[src/rtl/sum_accum_pkg.sv]
// Shared definitions for the sum_accum block: beat mode encoding and
// the minimum result width needed to hold a full beat sum without wrap.
package sum_accum_pkg;

    typedef enum logic {
        MODE_SUM = 1'b0,
        MODE_ACC = 1'b1
    } mode_e;

    function automatic int unsigned min_aw(input int unsigned w, input int unsigned n);
        return w + $clog2(n) + 1;
    endfunction

endpackage

[src/rtl/sum_accum_if.sv]
// Beat/result handshake bundle for sum_accum; the slave modport is the block
// side, the master modport is the upstream/downstream side.
interface sum_accum_if #(
    parameter int unsigned W  = 8,
    parameter int unsigned N  = 4,
    parameter int unsigned AW = 12
);
    logic           in_valid;
    logic           in_ready;
    logic [N*W-1:0] ins;
    logic           cin;
    logic           mode;
    logic           acc_clr;
    logic           out_valid;
    logic           out_ready;
    logic [AW-1:0]  sm;
    logic           sm_zero;
    logic           sm_ovf;

    modport slave (
        input  in_valid, ins, cin, mode, acc_clr, out_ready,
        output in_ready, out_valid, sm, sm_zero, sm_ovf
    );

    modport master (
        output in_valid, ins, cin, mode, acc_clr, out_ready,
        input  in_ready, out_valid, sm, sm_zero, sm_ovf
    );
endinterface

[src/rtl/sum_accum_lane_sum.sv]
// Combinational adder of L unsigned W-bit lanes into an OW-bit sum.
module lane_sum #(
    parameter int unsigned W  = 8,
    parameter int unsigned L  = 2,
    parameter int unsigned OW = 10
) (
    input  logic [L*W-1:0] lanes,
    output logic [OW-1:0]  sum
);
    always_comb begin
        sum = '0;
        for (int unsigned k = 0; k < L; k++) begin
            sum = sum + OW'(lanes[k*W +: W]);
        end
    end
endmodule

[src/rtl/sum_accum.sv]
// Two-stage lane summer/accumulator: S1 registers two half-sums, S2 adds them
// (plus carry-in and optional accumulator) into the registered result.
module sum_accum
    import sum_accum_pkg::*;
#(
    parameter int unsigned W  = 8,
    parameter int unsigned N  = 4,
    parameter int unsigned AW = 12
) (
    input  logic           clk,
    input  logic           rst,
    sum_accum_if.slave     bus
);
    localparam int unsigned HALF = N / 2;
    localparam int unsigned HW   = W + $clog2(N);
    localparam int unsigned SW   = AW + 1;

    if (AW < min_aw(W, N) || N < 2 || (N % 2) != 0) begin : g_bad_params
        $error("sum_accum: illegal W/N/AW combination");
    end

    logic [HW-1:0] h0, h1;
    logic [HW-1:0] s1_h0, s1_h1;
    logic          s1_valid, s1_cin, s1_clr;
    mode_e         s1_mode;

    logic          out_valid_q, sm_zero_q, sm_ovf_q;
    logic [AW-1:0] sm_q, acc, base;
    logic [SW-1:0] total;
    logic          s1_load, s2_load;

    lane_sum #(.W(W), .L(HALF), .OW(HW)) u_lo (
        .lanes (bus.ins[HALF*W-1:0]),
        .sum   (h0)
    );

    lane_sum #(.W(W), .L(HALF), .OW(HW)) u_hi (
        .lanes (bus.ins[N*W-1:HALF*W]),
        .sum   (h1)
    );

    // in_ready depends only on registered state and out_ready, never on in_valid
    always_comb begin
        s2_load = s1_valid && (!out_valid_q || bus.out_ready);
        s1_load = bus.in_valid && (!s1_valid || s2_load);
    end

    always_comb begin
        base  = (s1_mode == MODE_ACC && !s1_clr) ? acc : '0;
        total = SW'(base) + SW'(s1_h0) + SW'(s1_h1) + SW'(s1_cin);
    end

    always_ff @(posedge clk) begin
        if (rst) begin
            s1_valid    <= 1'b0;
            s1_h0       <= '0;
            s1_h1       <= '0;
            s1_cin      <= 1'b0;
            s1_clr      <= 1'b0;
            s1_mode     <= MODE_SUM;
            out_valid_q <= 1'b0;
            sm_q        <= '0;
            sm_zero_q   <= 1'b0;
            sm_ovf_q    <= 1'b0;
            acc         <= '0;
        end else begin
            if (s1_load) begin
                s1_valid <= 1'b1;
                s1_h0    <= h0;
                s1_h1    <= h1;
                s1_cin   <= bus.cin;
                s1_clr   <= bus.acc_clr;
                s1_mode  <= mode_e'(bus.mode);
            end else if (s2_load) begin
                s1_valid <= 1'b0;
            end

            // acc updates on the same edge as S2 so the next beat chains onto it
            if (s2_load) begin
                out_valid_q <= 1'b1;
                sm_q        <= total[AW-1:0];
                sm_zero_q   <= (total[AW-1:0] == '0);
                sm_ovf_q    <= total[AW];
                if (s1_mode == MODE_ACC) begin
                    acc <= total[AW-1:0];
                end else if (s1_clr) begin
                    acc <= '0;
                end
            end else if (bus.out_ready) begin
                out_valid_q <= 1'b0;
            end
        end
    end

    assign bus.in_ready  = !s1_valid || s2_load;
    assign bus.out_valid = out_valid_q;
    assign bus.sm        = sm_q;
    assign bus.sm_zero   = sm_zero_q;
    assign bus.sm_ovf    = sm_ovf_q;

endmodule

[src/flat_wrapper.sv]
// flat-port wrapper written by rule: the top's interface ports become plain ports
module sum_accum_flat import sum_accum_pkg::*;
#(
    parameter int unsigned W  = 8,
    parameter int unsigned N  = 4,
    parameter int unsigned AW = 12
)
  (clk, rst, bus_in_valid, bus_ins, bus_cin, bus_mode, bus_acc_clr, bus_out_ready, bus_in_ready, bus_out_valid, bus_sm, bus_sm_zero, bus_sm_ovf);
  sum_accum_if #(.W(W), .N(N), .AW(AW)) bus_i ();
  input  logic clk;
  input  logic rst;
  input wire logic [$bits(bus_i.in_valid)-1:0] bus_in_valid;
  input wire logic [$bits(bus_i.ins)-1:0] bus_ins;
  input wire logic [$bits(bus_i.cin)-1:0] bus_cin;
  input wire logic [$bits(bus_i.mode)-1:0] bus_mode;
  input wire logic [$bits(bus_i.acc_clr)-1:0] bus_acc_clr;
  input wire logic [$bits(bus_i.out_ready)-1:0] bus_out_ready;
  output wire logic [$bits(bus_i.in_ready)-1:0] bus_in_ready;
  output wire logic [$bits(bus_i.out_valid)-1:0] bus_out_valid;
  output wire logic [$bits(bus_i.sm)-1:0] bus_sm;
  output wire logic [$bits(bus_i.sm_zero)-1:0] bus_sm_zero;
  output wire logic [$bits(bus_i.sm_ovf)-1:0] bus_sm_ovf;
  assign bus_i.in_valid = bus_in_valid;
  assign bus_i.ins = bus_ins;
  assign bus_i.cin = bus_cin;
  assign bus_i.mode = bus_mode;
  assign bus_i.acc_clr = bus_acc_clr;
  assign bus_i.out_ready = bus_out_ready;
  assign bus_in_ready = bus_i.in_ready;
  assign bus_out_valid = bus_i.out_valid;
  assign bus_sm = bus_i.sm;
  assign bus_sm_zero = bus_i.sm_zero;
  assign bus_sm_ovf = bus_i.sm_ovf;
  sum_accum #(.W(W), .N(N), .AW(AW)) u_core (.clk(clk), .rst(rst), .bus(bus_i));
endmodule
[config.mk]
export PLATFORM = asap7
export DESIGN_NAME = sum_accum_flat
export DESIGN_NICKNAME = d
export VERILOG_FILES = /design/src/rtl/sum_accum_pkg.sv /design/src/rtl/sum_accum_if.sv /design/src/rtl/sum_accum_lane_sum.sv /design/src/rtl/sum_accum.sv /design/src/flat_wrapper.sv
export SDC_FILE = /design/constraint.sdc
export NUM_CORES = 1
export LEC_CHECK = 0
export ABC_AREA = 1
export ABC_CLOCK_PERIOD_IN_PS = 520
export BUFFER_PORTS_ARGS = -buffer_cell BUFx2_ASAP7_75t_R
export CAP_MARGIN = 20
export CORE_UTILIZATION = 60
export CORNER = BC
export DETAILED_ROUTE_END_ITERATION = 7
export PLACE_DENSITY = 0.88
export REMOVE_ABC_BUFFERS = 1
export SLEW_MARGIN = 15
export SYNTH_ARGS = -nofsm -noshare
export SYNTH_HDL_FRONTEND = slang
export SYNTH_HIERARCHICAL = 1
export SYNTH_MINIMUM_KEEP_SIZE = 0
export SYNTH_SLANG_ARGS = --single-unit
[constraint.sdc]
# times in ps, capacitances in fF
create_clock -name clk -period 520 [get_ports clk]
set_clock_uncertainty 20 [all_clocks]
set_input_delay 104 -clock clk [delete_from_list [all_inputs] [get_ports clk]]
set_output_delay 104 -clock clk [all_outputs]
set_load 1 [all_outputs]
* Word-level counts from Yosys, hierarchy flattened
Index checks and enable logic that the tools add are counted.
W data, S select, Z words.
** Storage, ports and cells
- Output and inout bits :: 16
- Bits in read-only memories :: 0
- Memories kept :: 0
- RAM bits :: 0
- Bits in latches :: 0
- Bits in registers :: 51
- Bits of input ports :: 39
** Cells by class
- Magnitude comparators :: 0
- Equality and inequality tests :: 0
- $mul :: 0
- Add/sub/neg operators :: 5
- Bitwise operators :: 0
- Reductions and logical operators :: 13
- Muxes and demuxes :: 7
- Shift operators :: 0
- Divide/modulo/power cells :: 0
** Operators by type and width (number)
- $mux W12 :: 3
- $add A8 B8 Y9 :: 2
- $add A12 B10 Y13 :: 1
- $add A13 B1 Y13 :: 1
- $add A13 B10 Y13 :: 1
- $logic_not A12 Y1 :: 1
- $reduce_bool A2 Y1 :: 3
- $mux W1 :: 4
- $logic_and A1 B1 Y1 :: 3
- $logic_not A1 Y1 :: 3
- $logic_or A1 B1 Y1 :: 2
- $reduce_and A2 Y1 :: 1

* Depth between registers and ports, before layout
Gate-level depths: netlist of run 1.
- Depth after elaboration :: 7
- Gate-level depth with buffers :: 18
- Mapped depth without buffers :: 15

* Cells and area by module
The synthesis of run 1 kept the hierarchy.
** By module, submodules not included
- sum_accum :: sequential area each 14.872 um^2, area an instance 45.840 um^2, instances 1, cells each 381
- lane_sum :: sequential area each 0.000 um^2, area an instance 7.407 um^2, instances 2, cells each 73

* Worst setup path before layout of run 1
Ideal clock, no wire load.
- Path type :: register to register
- From :: reg u_core.s1_mode
- To :: reg u_core.acc[10]
- Clock period less this slack :: 383.2 ps
- Stages on the path, launching flop included :: 19
- Arrival time :: 357.8 ps
- Slack :: 136.8 ps
- Library setup time :: 5.4 ps
- Cell sequence :: DFFHQNx1 BUFx6f INVx2 BUFx6f BUFx2 AND3x1 FAx1 INVx1 FAx1 INVx1 NAND2x2 NOR2x2 OAI21x1 OAI21x1 XNOR2x1 NAND2x2 NOR2x1 AO21x1 AND2x4
** On the way
- Word-level cells in the longest chain between the ends :: 6
- Elaborated cells on any way between the ends :: 8
** Ends and longest elaborated chain
- start: declaration :: line sum_accum.sv:25 : mode_e s1_mode;
- start signal: assignment :: line sum_accum.sv:73 : s1_mode <= mode_e'(bus.mode);
- $logic_and A1 B1 Y1 :: line sum_accum.sv:49 : base = (s1_mode == MODE_ACC && !s1_clr) ? acc : '0;
- $mux W12 :: line sum_accum.sv:49
- $add A12 B10 Y13 :: line sum_accum.sv:50 : total = SW'(base) + SW'(s1_h0) + SW'(s1_h1) + SW'(s1_cin);
- $add A13 B10 Y13 :: line sum_accum.sv:50
- $add A13 B1 Y13 :: line sum_accum.sv:50
- $mux W12 :: line sum_accum.sv:84 : if (s1_mode == MODE_ACC) begin
- end signal: assignment :: line sum_accum.sv:85 : acc <= total[AW-1:0];
- end: declaration :: line sum_accum.sv:28 : logic [AW-1:0] sm_q, acc, base;
Parallel ways exist; a longest one is shown, timed or not.
A chain may end at the register's enable or synchronous reset.

* Worst setup path in the final report of run 1
Same ends and word-level chain as after synthesis.

==> metrics.yaml, run 1 <==
status:
  status: "completed"
logic_synthesis:
  ys_types: 33
  syn_area_um2: 60.7
  seq_area_frac_synth_pct: 24.5
  synthCells: 527
  ys.flop_type: "DFFHQNx1"
  synth_top_cell_area_share_pct: 24.5
  yosys-top-cells-area: "DFFHQNx1 25%, NAND2x1 11%, XOR2x2 7.4%"
  async_reset_ff_share_pct: 0
  synth_common_cells: "99 x INVx1, 78 x NAND2x1, 51 x DFFHQNx1"
  yosysMostFrequentCell: "INVx1"
  synth_top_area_cell: "DFFHQNx1"
  syn_area_per_cell_um2: 0.115
  yosysWarnings: 35
  ys_seq_elements: 51
floorplanning:
  die-area_um2: 145
  dieHeight_um: 12.1
  fp.dieW_um: 12.1
  start_util_pct: 62.5
  placementRows: 36
  ios: 55
  core_area_um2: 97.1
worst_setup_path:
  crit_fanout: 21
  max_stage_delay_ps: 61
  path_class: "reg -> reg"
  cp_data_arrival_time_ps: 429
  crit_slowest_cell: "FAx1"
  cp-end-kind: "register"
  cp.required_ps: 541
  path_cells: "INVx2 > AND3x1 > FAx1 > INVx1 > FAx1 > INVx1 > NAND2x2 > NOR2x2 > OAI21x1 > OAI21x1 > XNOR2x1 > NAND2x2 > NOR2x1 > AO21x1 > AND2x4"
  worstSetupStartpointType: "register"
power:
  power.leakage_nw: 43.0
  power_density_nw_per_um2: 6200
  worst_ir_drop_vdd_mv: 2.18
global_route:
  use_m4_pct: 2.36
  overflow: 0
  grt_use_total_pct: 7.59
  use_m3_pct: 16.1
  first_global_vias: 3927
  grt_use_m2_pct: 16.1
  grt-busiest-layer: "M3"
  grt_max_degree: 47
  grt_first_pass_wirelength_um: 1550
detailed_routing:
  num_vias: 3874
  drt-initial-drc-count: 72
  drcViolationCount: 0
  routed_wl_um: 858
  dr.pass1.iters: 3
  ant_nets: 0
  viasPerCell: 6.04
  routedWlPerCell_um: 1.34
clock_tree:
  clk_latency_ps: 41
  cts.sink_count: 51
  cts_setup_buffers: 0
  cts_tree: "built"
  cts.reportedPaths.clkPinSlew_ps: 30
  cts_root_buf: "BUFx2"
  htree_levels: 2
  cts_hold_buf: 0
  cts_buffer_depth: 2
  cts_buffers: 5
  cts.repair.resized: 0
sta:
  setup_violations: 0
  maxSlewHeadroom_pct: 38.2
  fin_setup_tns_ps: 0
  finalHoldViolations: 0
  worst_pin_slew_ps: 198
  rsz0062_at_grt: "false"
  whs_ps: 26.6
  period_share_pct: 78.5
  fmax_mhz: 2450
  slew_viol_final: 0
  period_minus_slack_ps: 408
placement:
  gp_congestion: 0.576
  numPortBuffers: 54
  dp.final_hpwl_um: 738
worst_hold_path:
  hp-class: "reg -> reg"
final_layout:
  nNetsFinal: 622
  diodes: 0
  syn_to_final_growth_pct: 8.15
  finish.utilization_pct: 67.6
  layout-drive-gt1-share_pct: 32.2
flow_run:
  drv_cap: 0
path summary, 6_finish.rpt:
path / slack, ps / depth (start not counted) / end / from
max: 112 / 15 / u_core/acc[10] / u_core/s1_mode
min: 27 / 2 / u_core/bus.sm_ovf / u_core/bus.sm_ovf
max reg2reg: 112 / 15 / u_core/acc[10] / u_core/s1_mode
min reg2reg: 27 / 2 / u_core/bus.sm_ovf / u_core/bus.sm_ovf
through the flow:
stage	total power [mW]	std cells	cell area (um^2)	worst slack, ps
floorplan	0.329	508	59.0	137
global placement	0.352	635	65.2	122
detailed placement	0.355	635	65.2	113
CTS	0.409	641	65.6	115
global route	0.420	641	65.6	96.1
finish	0.407	641	65.6	112
per-layer routing:
| metal | up-vias | routed length, um |
|---|---|---|
| M2 | 2045 | 324 |
| M3 | 135 | 440 |
| M6 | 0 | 0 |
| M4 | 25 | 65 |
| M7 | - | 0 |
| M5 | 0 | 27 |
| M1 | 1669 | - |
power breakdown:
group / switching (mW) / internal [mW] / total [mW]
combinational: 0.0984 / 0.0814 / 0.180
sequential: 0.00742 / 0.161 / 0.169
clock: 0.0424 / 0.0156 / 0.0581
worst max-delay path, delay by kind of cell (launching register included):
family / cells / cell delay [ps]
buffers and inverters: 3 / 77
flip-flops: 1 / 60
AND/OR/NAND/NOR: 6 / 91
adder cells (fa/ha/maj): 2 / 83
AO/OA/AOI/OAI: 3 / 48
XOR/XNOR: 1 / 22
cell type report:
| cell class | count | area (um^2) |
|---|---|---|
| multi-input cells | 352 | 39.5 |
| fillers | 532 | 31.5 |
| flip-flops and latches | 51 | 14.9 |
| tie cells | 2 | 0.0875 |
| inverters | 103 | 4.58 |
| well taps | 72 | 2.10 |
| repair buffers | 55 | 4.02 |
| clock buffers | 6 | 0.437 |
cells in the final DEF, fill, tap and decap left out, types with 13 or more instances in the layout:
cell	n
OAI21x1	20
NOR2x1	39
OA211x2	24
NAND2x1	78
AOI21x1	30
BUFx2	60
INVx1	99
AND3x1	16
XOR2x2	28
AND2x2	27
AO21x1	23
FAx1	13
DFFHQNx1	51
state kept, by name (all words and copies together) (netlist names):
register              cells
u_core/bus.sm            12
u_core/s1_clr             1
u_core/s1_h0             10
u_core/s1_cin             1
u_core/bus.out_valid      1
u_core/bus.sm_ovf         1
u_core/bus.sm_zero        1
u_core/s1_valid           1
u_core/acc               12
u_core/s1_mode            1
u_core/s1_h1             10
cell families after synthesis:
family | Yosys count | share of synthesized area [%]
AOI/OAI and AO/OA | 112 | 20.6
xor gates and xnor gates | 40 | 10.7
adders and majority gates | 14 | 4.59
buffers and inverters | 122 | 10.2
DFF | 51 | 24.5
other | 2 | 0.144
and+or+nand+nor | 186 | 29.2
Note: power is estimated with default switching activity, not from simulation.
==> run 2, diff against run 1 <==
ABC_CLOCK_PERIOD_IN_PS = 399   (was 520)
clock period = 399 ps   (was 520 ps; I/O delays follow)
==> run 2 against run 1 <==
Cell area rose by 0.96%. Critical path depth unchanged. Sequential share of layout area fell by 0.21 points. Clock power rose by 71%. Die area did not move. Via count is 1.5% higher. Global-route usage is 0.37 points higher. Non-clock buffer count rose by 4. First-iteration DRC count is 4.2% higher. Clock-buffer cell count rose by 1. Power is 37% higher. Critical endpoint unchanged.
==> metrics.yaml, run 2 (synthesis results as in run 1) <==
sta:
  period_share_pct: 93.0  # +14 points
  finalHoldViolations: 0  # unchanged
  maxSlewHeadroom_pct: 51.3  # +13 points
  worst_pin_slew_ps: 156  # -41.7 ps
  rsz0062_at_grt: "false"
  period_minus_slack_ps: 371  # -37.2 ps
  fin_ws_ps: 28.1  # -83.8 ps
  setup_violations: 0  # unchanged
  fin_setup_tns_ps: 0  # unchanged
  fmax_mhz: 2700  # +10%
  slew_viol_final: 0  # unchanged
final_layout:
  diodes: 0  # unchanged
  layout_common_cells: "99 x INVx1, 78 x NAND2x1, 59 x BUFx2"
  nNetsFinal: 626  # +0.64%
  layout-drive-gt1-share_pct: 32.8  # +0.59 points
  final_common_cell: "INVx1"
  syn_to_final_growth_pct: 9.18
floorplanning:
  fp.dieW_um: 12.1  # unchanged
  die-area_um2: 145  # unchanged
  placementRows: 36  # unchanged
  core_area_um2: 97.1  # unchanged
  ios: 55  # unchanged
  start_util_pct: 62.5  # unchanged
  dieHeight_um: 12.1  # unchanged
clock_tree:
  cts_buffers: 5  # unchanged
  cts_buffer_depth: 2  # unchanged
  cts_tree: "built"
  cts_root_buf: "BUFx2"
  clk_latency_ps: 42  # about the same
  cts_hold_buf: 0  # unchanged
  htree_levels: 2  # unchanged
  cts.sink_count: 51  # unchanged
  cts.reportedPaths.clkPinSlew_ps: 32  # +2 ps
  cts.repair.resized: 0  # unchanged
  cts_setup_buffers: 0  # unchanged
power:
  power_density_nw_per_um2: 8390  # +35%
  worst_ir_drop_vdd_mv: 2.46  # +13%
  finalPower_mw: 0.556  # +37%
  power.leakage_nw: 43.6  # +1.4%
worst_setup_path:
  r2r_slack_ps: 28  # -84 ps
  path_class: "reg -> reg"
  crit_fanout: 13  # -38%
  path_cells: "INVx2 > AND3x1 > FAx1 > INVx1 > FAx1 > INVx1 > NAND2x2 > NOR2x2 > OAI21x1 > OAI21x1 > XNOR2x1 > NAND2x2 > NOR2x1 > AO21x1 > AND2x4"
  crit_slowest_cell: "FAx1"
  cp.required_ps: 421  # -120 ps
  worstRegToRegCells: 15  # unchanged
  max_stage_delay_ps: 62  # about the same
  worstSetupStartpointType: "register"
  r2r-end: "u_core/acc[10]"
  cp-end-kind: "register"
  cp_data_arrival_time_ps: 393  # -36 ps
  r2r_start: "u_core/s1_mode"
worst_hold_path:
  min_delay_path_depth: 2  # unchanged
  min-delay-start: "u_core/bus.sm[11]"
  hold_end: "u_core/bus.sm[11]"
  hp-class: "reg -> reg"
detailed_routing:
  wl_m3_um: 447  # +1.6%
  num_vias: 3931  # +1.5%
  dr.pass1.iters: 4  # +1
  viasPerCell: 6.09  # +0.69%
  drt-initial-drc-count: 75  # +4.2%
  routedWlPerCell_um: 1.37  # +2.0%
  ant_nets: 0  # unchanged
  drcViolationCount: 0  # unchanged
  wl_m4_um: 72  # +11%
  routed_wl_um: 882  # +2.8%
  wl_m2_um: 330  # +1.9%
global_route:
  grt_first_pass_wirelength_um: 1620  # +4.7%
  overflow: 0  # unchanged
  first_global_vias: 4068  # +3.6%
  grt_use_total_pct: 7.96  # +0.37 points
  grt_max_degree: 47  # unchanged
flow_run:
  drv_cap: 0  # unchanged
status:
  status: "completed"
placement:
  numPortBuffers: 54  # unchanged
  gp_congestion: 0.575  # -0.21%
  dp.final_hpwl_um: 762  # +3.3%
  pre_cts_ws_ps: 28.0  # -85.4 ps
-- run 2: cell count changes in the layout (fill, tap and decap cells not counted) --
cell and change:
BUFx12 +1, BUFx3 +4, BUFx2 -1, BUFx4f +1
-- run 2: worst max path at each step --
stage | start | to | slack, ps | depth (start not counted)
2_1_floorplan | u_core/s1_mode | u_core/acc[10] | 16 | 15
3_3_place_gp | u_core/s1_mode | u_core/acc[10] | 38 | 15
3_5_place_dp | u_core/s1_mode | u_core/acc[10] | 28 | 15
4_1_cts | u_core/s1_mode | u_core/acc[10] | 30 | 15
5_1_grt | u_core/s1_mode | u_core/acc[10] | 14 | 15
6_report | u_core/s1_mode | u_core/acc[10] | 28 | 15
-- run 2: area by class of cell --
class / count / area [um^2]
sequential: 51 / 14.9
tap: 72 / 2.10
tie: 2 / 0.0875
timing repair buffer: 59 / 4.37
fill: 514 / 30.9
inverter: 103 / 4.58
multi-input combinational: 352 / 39.5
clock buffer: 7 / 0.714
-- run 2: critical path, delay by kind of cell (launching register included) --
kind                     cells  cell delay [ps]
flip-flops                   1               45
AND/OR/NAND/NOR              6               89
XOR/XNOR                     1               23
buffers and inverters        3               60
adder cells (fa/ha/maj)      2               84
AO/OA/AOI/OAI                3               46
-- run 2: power breakdown --
part	switching [mW]	leakage, nW	internal (mW)
registers	0.00829	8.27	0.210
logic	0.131	34.8	0.107
clock network	0.0593	0.533	0.0402
total	0.198	43.6	0.357
-- run 2: stage by stage --
| stage | instance area [um^2] | std cells | hold slack, ps | utilization [%] |
|---|---|---|---|---|
| 3_5_place_dp | 65.5 | 639 | 25.1 | 67.5 |
| 5_1_grt | 66.2 | 646 | 28.2 | 68.2 |
| 3_3_place_gp | 65.5 | 639 | 25.3 | 67.5 |
| 6_report | 66.2 | 646 | 26.5 | 68.2 |
| 4_1_cts | 66.2 | 646 | 26.5 | 68.2 |
| 2_1_floorplan | 59.0 | 508 | 24.0 | - |
-- run 2: per-layer routing --
| metal | vias up | part of all wire [%] | GRT usage, % |
|---|---|---|---|
| M1 | 1679 | - | - |
| M2 | 2078 | 37 | 17.1 |
| M3 | 150 | 51 | 16.6 |
| M4 | 24 | 8.2 | 2.36 |
| M5 | 0 | 3.5 | 2.53 |
| M6 | 0 | 0 | 0 |
| M7 | - | 0 | 0 |
==> run 3, diff against run 2 <==
ABC_AREA = not set   (was 1)
CELL_PAD_IN_SITES_DETAIL_PLACEMENT = 0   (was not set)
CELL_PAD_IN_SITES_GLOBAL_PLACEMENT = 2   (was not set)
CORE_UTILIZATION = 39   (was 60)
GPL_TIMING_DRIVEN = 1   (was not set)
PLACE_DENSITY = 0.87   (was 0.88)
==> run 3 against run 2 <==
Critical path type unchanged. Largest cell class unchanged. Via count up 4.5%. Sequential share of layout area fell by 0.64 points. Critical endpoint is now u_core/bus.sm_zero. Worst hold slack is essentially flat. Area after synthesis up 1.5%.
==> metrics.yaml, run 3 <==
sta:
  worst_pin_slew_ps: 160  # +3.93 ps
  period_share_pct: 98.5  # +5.6 points
  fin_ws_ps: 5.84  # -22.3 ps
  maxSlewHeadroom_pct: 50.0  # -1.2 points
  fmax_mhz: 2540  # -5.7%
  whs_ps: 26.4  # -0.0409 ps
  rsz0062_at_grt: "true"
  finalHoldViolations: 0  # unchanged
  setup_violations: 0  # unchanged
  fin_setup_tns_ps: 0  # unchanged
  slew_viol_final: 0  # unchanged
  period_minus_slack_ps: 393  # +22.3 ps
logic_synthesis:
  seq_area_frac_synth_pct: 24.1  # -0.37 points
  async_reset_ff_share_pct: 0  # unchanged
  synthCells: 469  # -11%
  synth_common_cells: "51 x DFFHQNx1, 51 x INVx1, 44 x OA211x2"
  ys.flop_type: "DFFHQNx1"
  syn_area_per_cell_um2: 0.131  # +14%
  ys_types: 43  # +30%
  yosys-top-cells-area: "DFFHQNx1 24%, OA211x2 8.3%, AO21x1 5.1%"
  synth_top_cell_area_share_pct: 24.1  # -0.37 points
  syn_area_um2: 61.6  # +1.5%
  synth_top_area_cell: "DFFHQNx1"
  ys_seq_elements: 51  # unchanged
  yosysWarnings: 35  # unchanged
clock_tree:
  htree_levels: 2  # unchanged
  cts_root_buf: "BUFx4"
  cts_buffer_depth: 2  # unchanged
  cts.reportedPaths.clkPinSlew_ps: 21  # -11 ps
  cts.sink_count: 51  # unchanged
  clk_latency_ps: 45  # +2 ps
  cts.repair.resized: 0  # unchanged
  cts_tree: "built"
  cts_hold_buf: 0  # unchanged
  cts_buffers: 5  # unchanged
global_route:
  first_global_vias: 3903  # -4.1%
  overflow: 0  # unchanged
  grt_use_total_pct: 6.41  # -1.5 points
  grt_first_pass_wirelength_um: 1810  # +12%
  grt_max_degree: 48  # +2.1%
worst_setup_path:
  crit_fanout: 8  # -5
  path_cells: "INVx1 > NAND2x1 > BUFx3 > NOR2x1 > FAx1 > NOR2x1 > FAx1 > XNOR2x1 > XNOR2x1 > AND5x2 > AND5x2 > AND5x2 > AO31x2"
  max_stage_delay_ps: 47  # -15 ps
  worstRegToRegCells: 13  # -2
  r2r-end: "u_core/bus.sm_zero"
  crit_slowest_cell: "FAx1"
  crit_top_cell: "AND5x2"
  cp_data_arrival_time_ps: 411  # +18 ps
  r2r_start: "u_core/s1_mode"
  crit_buf_inv: 2  # -1
  cp.required_ps: 417  # -4 ps
  path_class: "reg -> reg"
  critPathTopFamily: "simple AND/OR/NAND/NOR gates"
  worstSetupStartpointType: "register"
  cp-end-kind: "register"
  r2r_slack_ps: 6  # -22 ps
power:
  p_sw_mw: 0.196  # -0.81%
  power_frac_seq_pct: 36.3  # -3.1 points
  finalPower_mw: 0.592  # +6.6%
  power.leakage_nw: 42.9  # -1.6%
  internal-power_mw: 0.396  # +11%
  switching_share_pct: 33.2  # -2.5 points
  worst_ir_drop_vdd_mv: 2.06  # -16%
  power_density_nw_per_um2: 8680  # +3.5%
  pwr-share-comb_pct: 44.4  # +1.7 points
  p_clk_share_pct: 19.3  # +1.4 points
status:
  status: "completed"
placement:
  dp.final_hpwl_um: 866  # +14%
  pre_cts_ws_ps: -8.71  # -36.7 ps
  gp_congestion: 0.539  # -6.3%
  numPortBuffers: 54  # unchanged
worst_hold_path:
  min_delay_path_depth: 2  # unchanged
  hold_end: "u_core/acc[10]"
  min-delay-start: "rst"
  hp-class: "in -> reg"
floorplanning:
  ios: 55  # unchanged
  die-area_um2: 212  # +46%
  core_area_um2: 156  # +60%
  dieHeight_um: 14.6  # +21%
  start_util_pct: 39.6  # -23 points
  fp.dieW_um: 14.6  # +21%
  placementRows: 46  # +28%
detailed_routing:
  viasPerCell: 6.71  # +10%
  routedWlPerCell_um: 1.77  # +30%
  wl_m4_um: 58  # -19%
  num_vias: 4106  # +4.5%
  wl_m2_um: 458  # +39%
  dr.pass1.iters: 4  # unchanged
  ant_nets: 0  # unchanged
  drcViolationCount: 0  # unchanged
  drt-initial-drc-count: 124  # +65%
  wl_m3_um: 532  # +19%
  routed_wl_um: 1090  # +23%
final_layout:
  nNetsFinal: 571  # -8.8%
  layout_common_cells: "56 x BUFx2, 51 x INVx1, 51 x DFFHQNx1"
  layout-drive-gt1-share_pct: 48.1  # +15 points
  final_common_cell: "BUFx2"
  diodes: 0  # unchanged
  syn_to_final_growth_pct: 10.7
flow_run:
  drv_cap: 0  # unchanged
[run 3: cell count changes after synthesis, moves of 12 or more]
cell	previous run	this run
AO21x1	23	36
AOI21x1	30	4
INVx1	99	51
NAND2x1	78	23
NOR2x1	39	20
OA211x2	24	44
OAI21x1	20	8
OR3x1	0	12
[run 3: stage by stage]
stage | std cells | area (um^2) | utilization (%)
2_1_floorplan | 439 | 59.0 | -
3_3_place_gp | 599 | 66.8 | 43.0
3_5_place_dp | 599 | 66.8 | 43.0
4_1_cts | 609 | 67.9 | 43.6
5_1_grt | 612 | 68.2 | 43.8
6_report | 612 | 68.2 | 43.8
[run 3: cell families (layout without fill, tap and decap cells)]
| kind of cell | Yosys count | after routing | synth area share [%] |
|---|---|---|---|
| compound gates | 156 | 156 | 32.5 |
| simple gates | 115 | 115 | 18.1 |
| buf+inv | 81 | 132 | 7.81 |
| flops | 51 | 51 | 24.1 |
| xor+xnor | 41 | 41 | 10.9 |
| fa+ha+maj | 23 | 23 | 6.44 |
| other cells | 2 | 2 | 0.142 |
[run 3: how the worst max path moves through the flow]
stage / slack, ps / depth (start not counted) / to / start
after floorplan: -48 / 10 / u_core/bus.sm_zero / u_core/s1_mode
after global placement: -2 / 11 / u_core/bus.sm_zero / u_core/s1_mode
after detailed placement: -9 / 11 / u_core/bus.sm_zero / u_core/s1_mode
after CTS: 8 / 13 / u_core/bus.sm_zero / u_core/s1_mode
after global routing: -4 / 13 / u_core/bus.sm_zero / u_core/s1_mode
final: 6 / 13 / u_core/bus.sm_zero / u_core/s1_mode
[run 3: layer usage]
metal  GRT usage (%)  vias up  share of wire [%]
M1                 -     1697                  -
M5              1.94        0                3.3
M7                 0        -                  0
M6                 0        0                  0
M3              12.6      140                 49
M4              1.67       35                5.3
M2              14.9     2234                 42
[run 3: layout make-up]
| type | instances | area, um^2 |
|---|---|---|
| Fill cell | 801 | 87.4 |
| Multi-Input combinational cell | 335 | 41.8 |
| Sequential cell | 51 | 14.9 |
| Timing Repair Buffer | 73 | 5.60 |
| Tap cell | 92 | 2.68 |
| Inverter | 51 | 2.23 |
| Clock buffer | 8 | 0.889 |
| Tie cell | 2 | 0.0875 |
[run 3: power by group through the flow]
stage,clock (mW),sequential [mW],combinational [mW]
2_1_floorplan,0,0.222,0.215
3_3_place_gp,0,0.223,0.258
3_5_place_dp,0,0.222,0.260
4_1_cts,0.117,0.215,0.263
5_1_grt,0.122,0.216,0.276
6_report,0.114,0.215,0.263
[run 3: what timing repair did]
action | in CTS | in global routing
setup endpoints to repair | 1 | 2
pin swaps | 1 | 2
setup buffers | 2 | 3
